[src/rtl/fetch_unit.sv]
// fetch_unit: instruction fetch stage in front of the single-cycle core.
// Owns the fetch PC, issues word requests over req/gnt/rvalid, buffers the
// returned words in a small FIFO and hands {instr, pc} to the core.
// Optional build macro FETCH_PERF_CNT_EN adds three 32-bit perf counters.
//
// Handshakes: memory request is accepted on a cycle where mem_req_o and
// mem_gnt_i are both 1; mem_addr_o is held while req is up without gnt
// (a redirect may withdraw it). The core consumes the head on a cycle where
// instr_valid_o and instr_ready_i are both 1; instr_o/instr_pc_o are stable
// while valid is up and not consumed, except that a redirect flushes them.
module fetch_unit #(
  parameter int                ADDR_W     = 8,
  parameter int                FIFO_DEPTH = 2,
  parameter logic [ADDR_W-1:0] RESET_PC   = '0
) (
  input  logic              clk,
  input  logic              reset_i,
  output logic              mem_req_o,
  output logic [ADDR_W-1:0] mem_addr_o,
  input  logic              mem_gnt_i,
  input  logic              mem_rvalid_i,
  input  logic [31:0]       mem_rdata_i,
  output logic              instr_valid_o,
  output logic [31:0]       instr_o,
  output logic [ADDR_W-1:0] instr_pc_o,
  input  logic              instr_ready_i,
`ifdef FETCH_PERF_CNT_EN
  output logic [31:0]       perf_fetched_o,
  output logic [31:0]       perf_flushed_o,
  output logic [31:0]       perf_starve_o,
`endif
  input  logic              redirect_i,
  input  logic [ADDR_W-1:0] redirect_pc_i
);

  localparam int PTR_W = $clog2(FIFO_DEPTH);
  localparam int CW    = PTR_W + 1;
  // Outstanding/discard counters need headroom above FIFO_DEPTH: after a
  // redirect the words still in flight are counted as discards while new
  // requests are issued against fresh credit.
  localparam int CNT_W = PTR_W + 4;

  logic [ADDR_W-1:0] fetch_pc_q, fetch_pc_d;
  logic [CNT_W-1:0]  outstanding_q, outstanding_d;
  logic [CNT_W-1:0]  discard_q, discard_d;
  logic [31:0]       fifo_instr_q [FIFO_DEPTH];
  logic [31:0]       fifo_instr_d [FIFO_DEPTH];
  logic [ADDR_W-1:0] fifo_pc_q [FIFO_DEPTH];
  logic [ADDR_W-1:0] fifo_pc_d [FIFO_DEPTH];
  logic [PTR_W-1:0]  fifo_wr_q, fifo_wr_d, fifo_rd_q, fifo_rd_d;
  logic [CW-1:0]     fifo_cnt_q, fifo_cnt_d;
  // Pending-PC queue holds only live (non-discarded) requests.
  logic [ADDR_W-1:0] pend_pc_q [FIFO_DEPTH];
  logic [ADDR_W-1:0] pend_pc_d [FIFO_DEPTH];
  logic [PTR_W-1:0]  pend_wr_q, pend_wr_d, pend_rd_q, pend_rd_d;

  logic [CNT_W-1:0]  live_cnt;
  logic              mem_grant;
  logic              fifo_push;
  logic              fifo_pop;
  logic              rsp_drop;

  // Credit check, handshake qualifiers and head-of-FIFO outputs
  always_comb begin
    live_cnt      = outstanding_q - discard_q + CNT_W'(fifo_cnt_q);
    mem_req_o     = !reset_i && !redirect_i && (live_cnt < CNT_W'(FIFO_DEPTH));
    mem_addr_o    = fetch_pc_q;
    mem_grant     = mem_req_o && mem_gnt_i;
    instr_valid_o = (fifo_cnt_q != '0);
    instr_o       = instr_valid_o ? fifo_instr_q[fifo_rd_q] : 32'd0;
    instr_pc_o    = instr_valid_o ? fifo_pc_q[fifo_rd_q] : '0;
    fifo_push     = mem_rvalid_i && !redirect_i && (discard_q == '0);
    fifo_pop      = instr_valid_o && instr_ready_i && !redirect_i;
    rsp_drop      = mem_rvalid_i && !fifo_push;
  end

  // Next-state: redirect flushes everything; otherwise track grants/returns
  always_comb begin
    fetch_pc_d    = fetch_pc_q;
    outstanding_d = outstanding_q - CNT_W'(mem_rvalid_i);
    discard_d     = discard_q;
    fifo_instr_d  = fifo_instr_q;
    fifo_pc_d     = fifo_pc_q;
    fifo_wr_d     = fifo_wr_q;
    fifo_rd_d     = fifo_rd_q;
    fifo_cnt_d    = fifo_cnt_q;
    pend_pc_d     = pend_pc_q;
    pend_wr_d     = pend_wr_q;
    pend_rd_d     = pend_rd_q;
    if (redirect_i) begin
      fetch_pc_d = redirect_pc_i & ~ADDR_W'(3);
      discard_d  = outstanding_d;
      fifo_wr_d  = '0;
      fifo_rd_d  = '0;
      fifo_cnt_d = '0;
      pend_wr_d  = '0;
      pend_rd_d  = '0;
    end else begin
      if (mem_grant) begin
        pend_pc_d[pend_wr_q] = fetch_pc_q;
        pend_wr_d            = pend_wr_q + 1'b1;
        fetch_pc_d           = fetch_pc_q + ADDR_W'(4);
        outstanding_d        = outstanding_d + CNT_W'(1);
      end
      if (mem_rvalid_i && (discard_q != '0)) begin
        discard_d = discard_q - CNT_W'(1);
      end
      if (fifo_push) begin
        fifo_instr_d[fifo_wr_q] = mem_rdata_i;
        fifo_pc_d[fifo_wr_q]    = pend_pc_q[pend_rd_q];
        fifo_wr_d               = fifo_wr_q + 1'b1;
        pend_rd_d               = pend_rd_q + 1'b1;
      end
      if (fifo_pop) begin
        fifo_rd_d = fifo_rd_q + 1'b1;
      end
      fifo_cnt_d = fifo_cnt_q + CW'(fifo_push) - CW'(fifo_pop);
    end
  end

  // State registers
  always_ff @(posedge clk or posedge reset_i) begin
    if (reset_i) begin
      fetch_pc_q    <= RESET_PC;
      outstanding_q <= '0;
      discard_q     <= '0;
      fifo_instr_q  <= '{default: '0};
      fifo_pc_q     <= '{default: '0};
      fifo_wr_q     <= '0;
      fifo_rd_q     <= '0;
      fifo_cnt_q    <= '0;
      pend_pc_q     <= '{default: '0};
      pend_wr_q     <= '0;
      pend_rd_q     <= '0;
    end else begin
      fetch_pc_q    <= fetch_pc_d;
      outstanding_q <= outstanding_d;
      discard_q     <= discard_d;
      fifo_instr_q  <= fifo_instr_d;
      fifo_pc_q     <= fifo_pc_d;
      fifo_wr_q     <= fifo_wr_d;
      fifo_rd_q     <= fifo_rd_d;
      fifo_cnt_q    <= fifo_cnt_d;
      pend_pc_q     <= pend_pc_d;
      pend_wr_q     <= pend_wr_d;
      pend_rd_q     <= pend_rd_d;
    end
  end

`ifdef FETCH_PERF_CNT_EN
  logic [31:0] perf_fetched_q, perf_fetched_d;
  logic [31:0] perf_flushed_q, perf_flushed_d;
  logic [31:0] perf_starve_q, perf_starve_d;

  // Perf counters: delivered words, thrown-away work, starved core cycles
  always_comb begin
    perf_fetched_d = perf_fetched_q + 32'(fifo_push);
    perf_flushed_d = perf_flushed_q + 32'(rsp_drop)
                   + (redirect_i ? 32'(fifo_cnt_q) : 32'd0);
    perf_starve_d  = perf_starve_q + 32'(instr_ready_i && !instr_valid_o);
  end

  // Perf counter registers
  always_ff @(posedge clk or posedge reset_i) begin
    if (reset_i) begin
      perf_fetched_q <= '0;
      perf_flushed_q <= '0;
      perf_starve_q  <= '0;
    end else begin
      perf_fetched_q <= perf_fetched_d;
      perf_flushed_q <= perf_flushed_d;
      perf_starve_q  <= perf_starve_d;
    end
  end

  assign perf_fetched_o = perf_fetched_q;
  assign perf_flushed_o = perf_flushed_q;
  assign perf_starve_o  = perf_starve_q;
`else
  logic unused_drop;
  assign unused_drop = rsp_drop;
`endif

`ifndef SYNTHESIS
  a_rvalid_without_request: assert property (@(posedge clk) disable iff (reset_i)
    !(mem_rvalid_i && (outstanding_q == '0)));
  a_fifo_overflow: assert property (@(posedge clk) disable iff (reset_i)
    !(fifo_push && !fifo_pop && (fifo_cnt_q == CW'(FIFO_DEPTH))));
`endif

endmodule
[config.mk]
export PLATFORM = asap7
export DESIGN_NAME = fetch_unit
export DESIGN_NICKNAME = d
export VERILOG_FILES = /design/src/rtl/fetch_unit.sv
export SDC_FILE = /design/constraint.sdc
export NUM_CORES = 1
export LEC_CHECK = 0
export BUFFER_PORTS_ARGS = -buffer_cell BUFx2_ASAP7_75t_R
export CORE_MARGIN = 0.5
export CORE_UTILIZATION = 58
export CORNER = BC
export DETAILED_ROUTE_END_ITERATION = 10
export GPL_ROUTABILITY_DRIVEN = 0
export PLACE_DENSITY = 0.92
export REMOVE_ABC_BUFFERS = 1
export SYNTH_ARGS = -nofsm -noshare
export SYNTH_HDL_FRONTEND = slang
export SYNTH_SLANG_ARGS = --single-unit
[constraint.sdc]
# times in ps, capacitances in fF
create_clock -name clk -period 320 [get_ports clk]
set_input_delay 64 -clock clk [delete_from_list [all_inputs] [get_ports clk]]
set_output_delay 64 -clock clk [all_outputs]
set_load 2 [all_outputs]
==> results of run 1 <==
==> cells by family (layout without fill, tap and decap cells) <==
| logic type | after synthesis | count (layout) | share of synthesized area, % |
|---|---|---|---|
| AND/OR/NAND/NOR | 204 | 204 | 20.9 |
| AO/OA/AOI/OAI | 166 | 166 | 20.1 |
| buffers and inverters | 119 | 188 | 7.99 |
| flip-flops | 110 | 110 | 46.4 |
| XOR/XNOR | 23 | 23 | 4.12 |
| adder cells (fa/ha/maj) | 2 | 2 | 0.373 |
| other | 2 | 114 | 0.0973 |
==> critical path, delay by kind of cell, from the launching register on <==
kind,cells,cell delay (ps)
buffers and inverters,2,26
adders and majority gates,1,58
and+or+nand+nor,4,73
DFF,1,53
AOI/OAI and AO/OA,1,10
==> worst paths after layout <==
kind,to,start
min in group asynchronous,outstanding_q[1],reset_i
max in group asynchronous,fifo_pc_q[2],reset_i
min,fifo_instr_q[8],mem_rdata_i[8]
min reg2reg,pend_pc_q[10],pend_pc_q[10]
max,mem_req_o,discard_q[1]
max reg2reg,pend_pc_q[6],discard_q[1]
==> layout by cell type, fill, tap and decap left out, drive strengths merged, types with 7 or more instances in the layout <==
cell / n
AND2: 11
AND3: 10
AND4: 18
AO21: 15
AOI21: 11
BUF: 116
DFFASRHQN: 110
INV: 70
NAND2: 124
NOR2: 7
OA21: 85
OA211: 45
OR3: 14
OR4: 13
TIEHI: 110
XNOR2: 18
==> sequential cells by signal, summed over array words and instances, names as in the netlist <==
| name | cells |
|---|---|
| discard_q | 5 |
| fifo_cnt_q | 2 |
| fifo_instr_q | 64 |
| fifo_pc_q | 12 |
| fifo_rd_q | 1 |
| fifo_wr_q | 1 |
| mem_addr_o | 6 |
| outstanding_q | 5 |
| pend_pc_q | 12 |
| pend_rd_q | 1 |
| pend_wr_q | 1 |
==> routing by layer <==
metal  vias to the layer above  wire, microns  track usage [%]
M2                        3427            543             25.9
M3                         465            835             23.0
M4                          51            186             2.00
M7                           -              0                0
M6                           0              0                0
M5                           0             39             3.20
M1                        2312              -                -
==> final cells by class <==
cell class                      instances  area (sq um)  share of cell area [%]
Sequential cell                       110          41.7                    40.2
Multi-Input combinational cell        395          41.0                    39.6
Timing Repair Buffer                  105          8.19                    7.91
Tie cell                              114          4.99                    4.81
Inverter                               67          2.96                    2.86
Tap cell                               90          2.62                    2.53
Clock buffer                           11          1.22                    1.18
Clock inverter                          5         0.889                   0.858
==> power by group through the flow <==
| stage | clock [W] | combinational, W | sequential [W] |
|---|---|---|---|
| global route | 0.000300 | 0.00137 | 0.000871 |
| global placement | 0 | 0.00128 | 0.000869 |
| CTS | 0.000286 | 0.00131 | 0.000860 |
| floorplan | 0 | 0.000991 | 0.000892 |
| detailed placement | 0 | 0.00129 | 0.000876 |
| finish | 0.000283 | 0.00132 | 0.000861 |
==> per-stage QoR <==
stage                     utilization [%]  TNS, ps
after CTS                            68.8    -20.7
after detailed placement             67.2        0
after floorplan                         -    -2080
after global routing                 69.0    -25.7
final                                69.0    -15.1
after global placement               67.2        0
==> timing repair <==
item | CTS | global route
pin swaps | 4 | 4
cloned | 0 | 0
setup buffers | 3 | 2
setup endpoints to repair | 1 | 7
gates resized for setup | 3 | 0
hold buffers | 0 | 0
hold endpoints to repair | 0 | 0
==> metrics.txt, run 1 <==
final instance area about 100 sq um; Int Power approximately 0.0015 W; Yosys top cell by area DFFASRHQNx1; Critical Path RT around 260 ps; violations in the final reports setup timing; total CTS buffers 9; Synth Flop Type DFFASRHQNx1; H-tree Lvls 3; fin cells around 900; Worst-path clk slew around 24 ps; synth unique cells 39; Max Cap Viol 0; Post-Route WL between 1.5 and 2 mm; FILL cells about 730; Die Span Y roughly 13 microns; worst slew margin relative to its limit 33.2%; Starting Density between 50 and 60%; drt pass-1 iters 4; FP Rows 45; largest net degree at the start of global routing about 110; ANT nets after route 0; Yosys warning total 1; Synth area leaders DFFASRHQNx1 (46%), NAND2x1 (12%), OA21x2 (9.6%); Mapped Cells between 600 and 700; Hold Vio Cnt, Final 0; via count 6255; total power draw 0.00247 W; Area growth syn-to-layout 15.2%; worst hold path depth 2; # port buffers 89; most frequent cell after synthesis NAND2x1; worst hold path type in2reg; first-pass GRT wire length 2.62 mm; P_sw slightly below 0.001 W; Remaining Overflow, GRT 0; die span in x around 13 microns; Synth async-reset ratio 100%; placed inst area a little over 100 sq um; ANT cells 0; vias in the first global route slightly below 6000; Via density 6.97; number of synthesized register bits 110; root cell of the clock tree BUFx4; RSZ-0062 raised after global routing true; WHS around 26 ps; power density over the cells 23800 mW/mm^2; Layout Skew around 4.1 ps; share of the clock period used by the worst path 105%; slowest CP cell FAx1; DR WL/cell ~1.8 microns; Clk pwr share between 10% and 20%; Slew Limit Fails 0; clk buf depth 2; crit start category register; Critical Path AT around 270 ps; worst skew pair latency 50 ps; Synth Area per Inst roughly 0.14 sq um; crit-path max cell delay around 58 ps; core box area about 150 sq um; highest clock rate 2980 MHz; top post-synthesis cells by count NAND2x1 (124), DFFASRHQNx1 (110), OA21x2 (85), INVx1 (67), OA211x2 (45); DPL Wire Length around 1.1 mm; Setup violations, final 1; critical-path cell list INVx2 -> FAx1 -> AND2x2 -> AOI211x1 -> AND4x2 -> NAND2x2 -> NOR2x1 -> BUFx3; Leak between 50 and 60 nW; Crit Path Class reg2out; TritonCTS clock tree built; outcome finished, violations left; share of power burned in registers a little over a third; Yosys top cell area share 46.4%; proportion of layout cells with a drive suffix above 1 between 30% and 40%; Nets around 850; combinational share of power a little over half; Setup WS post-layout -15.1 ps; Tmin final about 340 ps; die area 181 sq um; Netlist Area Pre-Place approximately 90 sq um; DRT iter0 DRCs between 100 and 150; Crit Path Max Fanout 4; critical path endpoint category output port; post-route DRC violation count 0; GRT Overall Usage between 10% and 20%; Num Clock Sinks 110; Ports 96; post-synthesis sequential area ratio about 46%; switch share 39.3%; R2R cell count 9; Placed Cells approximately 900; pre-CTS setup slack between 15 and 20 ps; Reg2Reg Setup Slack ~10 ps; Tightest Pin Transition about 210 ps; Peak VDD IR roughly 6.7 mV
Note: power is estimated with default switching activity, not from simulation.
==> run 2, diff against run 1 <==
--- a/config.mk
+++ b/config.mk
@@ -12,7 +12,6 @@
 export DETAILED_ROUTE_END_ITERATION = 10
 export GPL_ROUTABILITY_DRIVEN = 0
 export PLACE_DENSITY = 0.92
-export REMOVE_ABC_BUFFERS = 1
 export SYNTH_ARGS = -nofsm -noshare
 export SYNTH_HDL_FRONTEND = slang
 export SYNTH_SLANG_ARGS = --single-unit
==> run 2 against run 1 <==
Compared with the run above:
- the flow still finishes with violations (setup timing)
- sequential power shrank 2%
- non-clock buffer count grew 4
- worst setup slack improved by 8.5 ps
- largest cell class unchanged
==> metrics.txt, run 2 (synthesized netlist as in run 1, its figures left out) <==
critical path endpoint category output port; first-pass GRT wire length 2.74 mm (+4.5%); die area 181 sq um (unchanged); post-route DRC violation count 0 (unchanged); Crit Path Class reg2out; Leak 59.0 nW (+0.78%); via count 6246 (-0.14%); slowest CP cell DFFASRHQNx1; FP Rows 45 (unchanged); setup TNS -6.68 ps (+8.47 ps); Critical Path RT 256 ps (about the same); RSZ-0062 raised after global routing true; most frequent cells in the layout NAND2x1 (123), DFFASRHQNx1 (110), TIEHIx1 (110); WHS 23.6 ps (-2.56 ps); Setup violations, final 1 (unchanged); H-tree Lvls 3 (unchanged); share of the clock period used by the worst path 102% (-2.6 points); core box area 150 sq um (unchanged); Max Cap Viol 0 (unchanged); final instance area 104 sq um (+0.23%); vias in the first global route 5926 (+1.4%); power density over the cells 24500 mW/mm^2 (+2.7%); drt pass-1 iters 5 (+1); Remaining Overflow, GRT 0 (unchanged); highest clock rate 3060 MHz (+2.6%); placed inst area 101 sq um (about the same); Tmin final 327 ps (-8.47 ps); worst skew pair latency 51 ps (about the same); Layout Skew 3.89 ps (-0.211 ps); ANT cells 0 (unchanged); critical-path cell list INVx2 -> FAx1 -> INVx1 -> AND4x1 -> OA211x2 -> AOI21x1 -> NOR2x1 -> BUFx3; ANT nets after route 0 (unchanged); TritonCTS clock tree built; Peak VDD IR 7.18 mV (+7.6%); Starting Density 59.8% (unchanged); Top reg by flops fifo_instr_q; worst slew margin relative to its limit 62.4% (+29 points); # port buffers 89 (unchanged); DR WL/cell 1.82 microns (+2.0%); crit start category register; max FFs per register 64 (unchanged); DPL Wire Length 1.13 mm (+2.0%); Reg2Reg Setup Slack 19 ps (+9 ps); Ports 96 (unchanged); Via density 6.93 (-0.59%); total power draw 0.00254 W (+3.0%); hold_buf cts 0 (unchanged); outcome finished, violations left; Nets 853 (+0.47%); top flop regs fifo_instr_q: 64 flops, fifo_pc_q: 12 flops, pend_pc_q: 12 flops; largest net degree at the start of global routing 71 (-36%); crit-path max cell delay 50 ps (-9 ps); commonest non-fill, non-tap cell in the layout NAND2x1; clk buf depth 2 (unchanged); proportion of layout cells with a drive suffix above 1 38.1% (+0.31 points); DRT iter0 DRCs 217 (+50%); GRT Overall Usage 11.6% (+0.62 points); Post-Route WL 1.64 mm (+2.4%); fin cells 901 (+0.45%); die span in x 13.5 microns (unchanged); Tightest Pin Transition 120 ps (-93.6 ps); Placed Cells 877 (+0.11%); violations in the final reports setup timing; Worst-path clk slew 23 ps (about the same); Setup WS post-layout -6.68 ps (+8.47 ps); Hold Vio Cnt, Final 0 (unchanged); Num Clock Sinks 110 (unchanged); root cell of the clock tree BUFx4; Die Span Y 13.5 microns (unchanged); worst hold path type in2async; total CTS buffers 9 (unchanged); Slew Limit Fails 0 (unchanged); Critical Path AT 263 ps (-8 ps); Area growth syn-to-layout 15.5%; Crit Path Max Fanout 4 (unchanged)
run 2: changes by cell type in the layout (fill, tap and decap cells not counted), moves of 2 or more:
cell,change
BUFx8,+2
BUFx12,+2
BUFx3,+7
CKINVDCx5p33,-2
BUFx6f,-3
INVx5,+2
INVx4,-2
run 2: worst paths after layout:
check	from	endpoint	cells past startpoint
max in group asynchronous	reset_i	fifo_instr_q[56]	3
min in group clk	mem_rdata_i[12]	fifo_instr_q[44]	2
worst min-delay path	reset_i	discard_q[1]	2
worst max-delay path	discard_q[1]	mem_req_o	8
worst max register to register	discard_q[1]	pend_pc_q[4]	9
worst min register to register	pend_pc_q[11]	pend_pc_q[11]	1
run 2: metrics by stage:
stage / utilization [%] / setup WS, ps
after floorplan: - / 28.8
after global placement: 67.1 / 29.3
after detailed placement: 67.1 / 25.8
after CTS: 69.0 / -10.0
after global routing: 69.1 / -17.2
final: 69.1 / -6.68
run 2: layout make-up:
cell class | instances | area (sq um)
Clock buffer | 14 | 1.97
Clock inverter | 2 | 0.204
Fill cell | 720 | 46.4
Inverter | 67 | 2.96
Multi-Input combinational cell | 395 | 41.0
Sequential cell | 110 | 41.7
Tap cell | 90 | 2.62
Tie cell | 114 | 4.99
Timing Repair Buffer | 109 | 8.37
run 2: worst max-delay path: cells and delay by family, from the launching register on:
family / cells / cell delay (ps)
compound gates: 2 / 35
fa+ha+maj: 1 / 47
buf+inv: 3 / 46
flops: 1 / 50
simple gates: 2 / 33
run 2: what timing repair did:
item	CTS	global route
resized for setup	3	0
gates cloned	0	0
pin swaps	5	2
setup endpoints to repair	1	1
setup buffers	6	2
run 2: where the power goes:
part           switching, W  internal (W)  total (W)
logic              0.000636      0.000722    0.00136
registers          0.000165      0.000682   0.000847
clock network      0.000171      0.000164   0.000336
total              0.000972       0.00157    0.00254
run 2: per-layer routing:
layer | track usage, % | wire length (microns)
M2 | 26.9 | 553
M3 | 24.2 | 866
M4 | 2.42 | 171
M5 | 3.45 | 52
M6 | 0 | 0
M7 | 0 | 0
==> run 3, diff against run 2 <==
--- a/config.mk
+++ b/config.mk
@@ -7,11 +7,11 @@
 export LEC_CHECK = 0
 export BUFFER_PORTS_ARGS = -buffer_cell BUFx2_ASAP7_75t_R
 export CORE_MARGIN = 0.5
-export CORE_UTILIZATION = 58
+export CORE_UTILIZATION = 53
 export CORNER = BC
 export DETAILED_ROUTE_END_ITERATION = 10
 export GPL_ROUTABILITY_DRIVEN = 0
-export PLACE_DENSITY = 0.92
+export PLACE_DENSITY = 0.89
 export SYNTH_ARGS = -nofsm -noshare
 export SYNTH_HDL_FRONTEND = slang
 export SYNTH_SLANG_ARGS = --single-unit
==> constraint.sdc (replaced) <==
# times in ps, capacitances in fF
create_clock -name clk -period 260 [get_ports clk]
set_input_delay 52 -clock clk [delete_from_list [all_inputs] [get_ports clk]]
set_output_delay 52 -clock clk [all_outputs]
set_load 2 [all_outputs]
==> run 3 against run 2 <==
Compared with the run above:
- worst setup slack worse by 42 ps
- final cell count up 3.7%
- sequential power increased by 20%
- global-route usage down 1.4 points
- final area grew 4.0%
- highest routed layer unchanged
- largest power group unchanged
- via count up 0.88%
- largest cell class is now multi-input gates
- routed wire length is 2.1% higher
- utilization fell by 4.8 points
- clock skew down 0.28 ps
- the flow still finishes with violations (setup timing)
- worst hold slack worse by 18 ps
==> metrics.txt, run 3 (synthesized netlist as in run 1, its figures left out) <==
outcome finished, violations left; violations in the final reports setup timing; FF+latch area 41.7 sq um (unchanged); proportion of layout cells with a drive suffix above 1 40.7% (+2.6 points); Worst-path clk slew 21 ps (-3 ps); Nets 880 (+3.2%); largest net degree at the start of global routing 67 (-5.6%); setup TNS -364 ps (-358 ps); Leak 63.6 nW (+8.0%); Tmin final 309 ps; Slew Limit Fails 0 (unchanged); Crit path top cell by count BUFx3; FP Rows 48 (+6.7%); share of the clock period used by the worst path 119%; R2R cell count 12 (+3); Setup violations, final 25 (+24); critical-path cell list INVx2 -> FAx1 -> BUFx3 -> AND2x2 -> AOI211x1 -> AND4x2 -> NAND2x2 -> NOR2x2 -> BUFx3; Top reg by flops fifo_instr_q; die span in x 14.0 microns (+4.3%); Post-Route WL 1.68 mm (+2.1%); Die Span Y 14.0 microns (+4.3%); root cell of the clock tree BUFx4; worst hold path type in2async; Tightest Pin Transition 144 ps (+24.2 ps); Buf+Inv Stages, Crit Path 3 (unchanged); Crit Path Max Fanout 3 (-1); hold_buf cts 0 (unchanged); Starting Density 53.5% (-6.3 points); commonest non-fill, non-tap cell in the layout NAND2x1; first-pass GRT wire length 2.61 mm (-4.7%); Ports 96 (unchanged); Reg2Reg Setup Slack -19 ps (-38 ps); DR WL/cell 1.80 microns (-1.5%); critical path endpoint category output port; DPL Wire Length 1.09 mm (-3.5%); power density over the cells 31100 mW/mm^2 (+27%); Layout Skew 3.61 ps (-0.275 ps); worst slew margin relative to its limit 54.9% (-7.6 points); crit start category register; Via density 6.75 (-2.7%); DRT iter0 DRCs 174 (-20%); total CTS buffers 9 (unchanged); FILL cells 812 (+13%); Setup WS post-layout -49.1 ps (-42.4 ps); Critical Path AT 257 ps (-6 ps); Peak VDD IR 11.5 mV (+60%); GRT Overall Usage 10.2% (-1.4 points); TritonCTS clock tree built; Hold Vio Cnt, Final 0 (unchanged); RSZ-0062 raised after global routing true; ANT nets after route 0 (unchanged); H-tree Lvls 3 (unchanged); clk buf depth 2 (unchanged); core box area 168 sq um (+12%); die area 197 sq um (+8.7%); vias in the first global route 5759 (-2.8%); Max Cap Viol 0 (unchanged); worst skew pair latency 50 ps (about the same); Multi-input gate area 41.8 sq um (+2.0%); Area growth syn-to-layout 20.1%; highest clock rate 3240 MHz; # port buffers 89 (unchanged); final instance area 108 sq um (+4.0%); Num Clock Sinks 110 (unchanged); kind of cell adding the most delay to the critical path simple AND/OR/NAND/NOR gates; Crit Path Class reg2out; post-route DRC violation count 0 (unchanged); via count 6301 (+0.88%); slowest CP cell DFFASRHQNx1; ANT cells 0 (unchanged); WHS 5.28 ps (-18.4 ps); Remaining Overflow, GRT 0 (unchanged); drt pass-1 iters 4 (-1); total power draw 0.00335 W (+32%); placed inst area 103 sq um (+2.1%); Critical Path RT 208 ps (-48 ps); crit-path max cell delay 48 ps (about the same); top flop regs fifo_instr_q: 64 flops, fifo_pc_q: 12 flops, pend_pc_q: 12 flops; most frequent cells in the layout NAND2x1 (122), DFFASRHQNx1 (110), TIEHIx1 (110); Worst path depth 9 (+1); max FFs per register 64 (unchanged)
## run 3: repair_timing
action,4_1_cts,5_1_grt
gates cloned,2,8
setup endpoints to repair,62,63
setup buffers,9,3
resized for setup,11,46
pin swaps,10,2
## run 3: final timing paths
kind,startpoint,to
max,discard_q[1],mem_req_o
min,reset_i,discard_q[2]
max reg2reg,discard_q[1],pend_pc_q[11]
min reg2reg,pend_pc_q[12],pend_pc_q[12]
max in group asynchronous,reset_i,outstanding_q[3]
min in group clk,mem_rdata_i[28],fifo_instr_q[28]
## run 3: metal layers
| layer | vias up | GRT usage, % | routed length [microns] |
|---|---|---|---|
| M3 | 443 | 21.4 | 872 |
| M2 | 3427 | 23.7 | 566 |
| M6 | 0 | 0 | 0 |
| M7 | - | 0 | 0 |
| M5 | 0 | 3.03 | 48 |
| M1 | 2376 | - | - |
| M4 | 55 | 1.83 | 190 |
## run 3: worst reg2reg max path, stage by stage (launching register included)
cell and delay, ps:
DFFASRHQNx1 48, INVx2 11, FAx1 40, BUFx3 19, INVx2 7, AND4x1 22
OA211x2 22, AOI21x1 12, BUFx3 20, BUFx6f 15, OR3x1 22, BUFx6f 17
AOI21x1 11
## run 3: per-stage QoR
stage	instances	utilization, %	worst slack [ps]
6_report	934	64.3	-49.1
5_1_grt	934	64.3	-58.6
4_1_cts	924	63.2	-47.2
3_5_place_dp	897	61.3	-18.5
3_3_place_gp	897	61.3	-14.1
2_1_floorplan	738	-	-7.65
## run 3: where the power goes
| group | switching [W] | internal (W) | leakage [nW] |
|---|---|---|---|
| clock network | 0.000203 | 0.000126 | 1.15 |
| registers | 0.000175 | 0.000840 | 13.5 |
| logic | 0.000891 | 0.00112 | 49.0 |
## run 3: layout make-up
class | instances | area share [%]
clock buffer | 14 | 1.28
timing repair buffer | 134 | 11.0
sequential | 110 | 38.6
clock inverter | 2 | 0.365
tie | 114 | 4.62
tap | 96 | 2.59
inverter | 67 | 2.75
multi-input combinational | 397 | 38.7
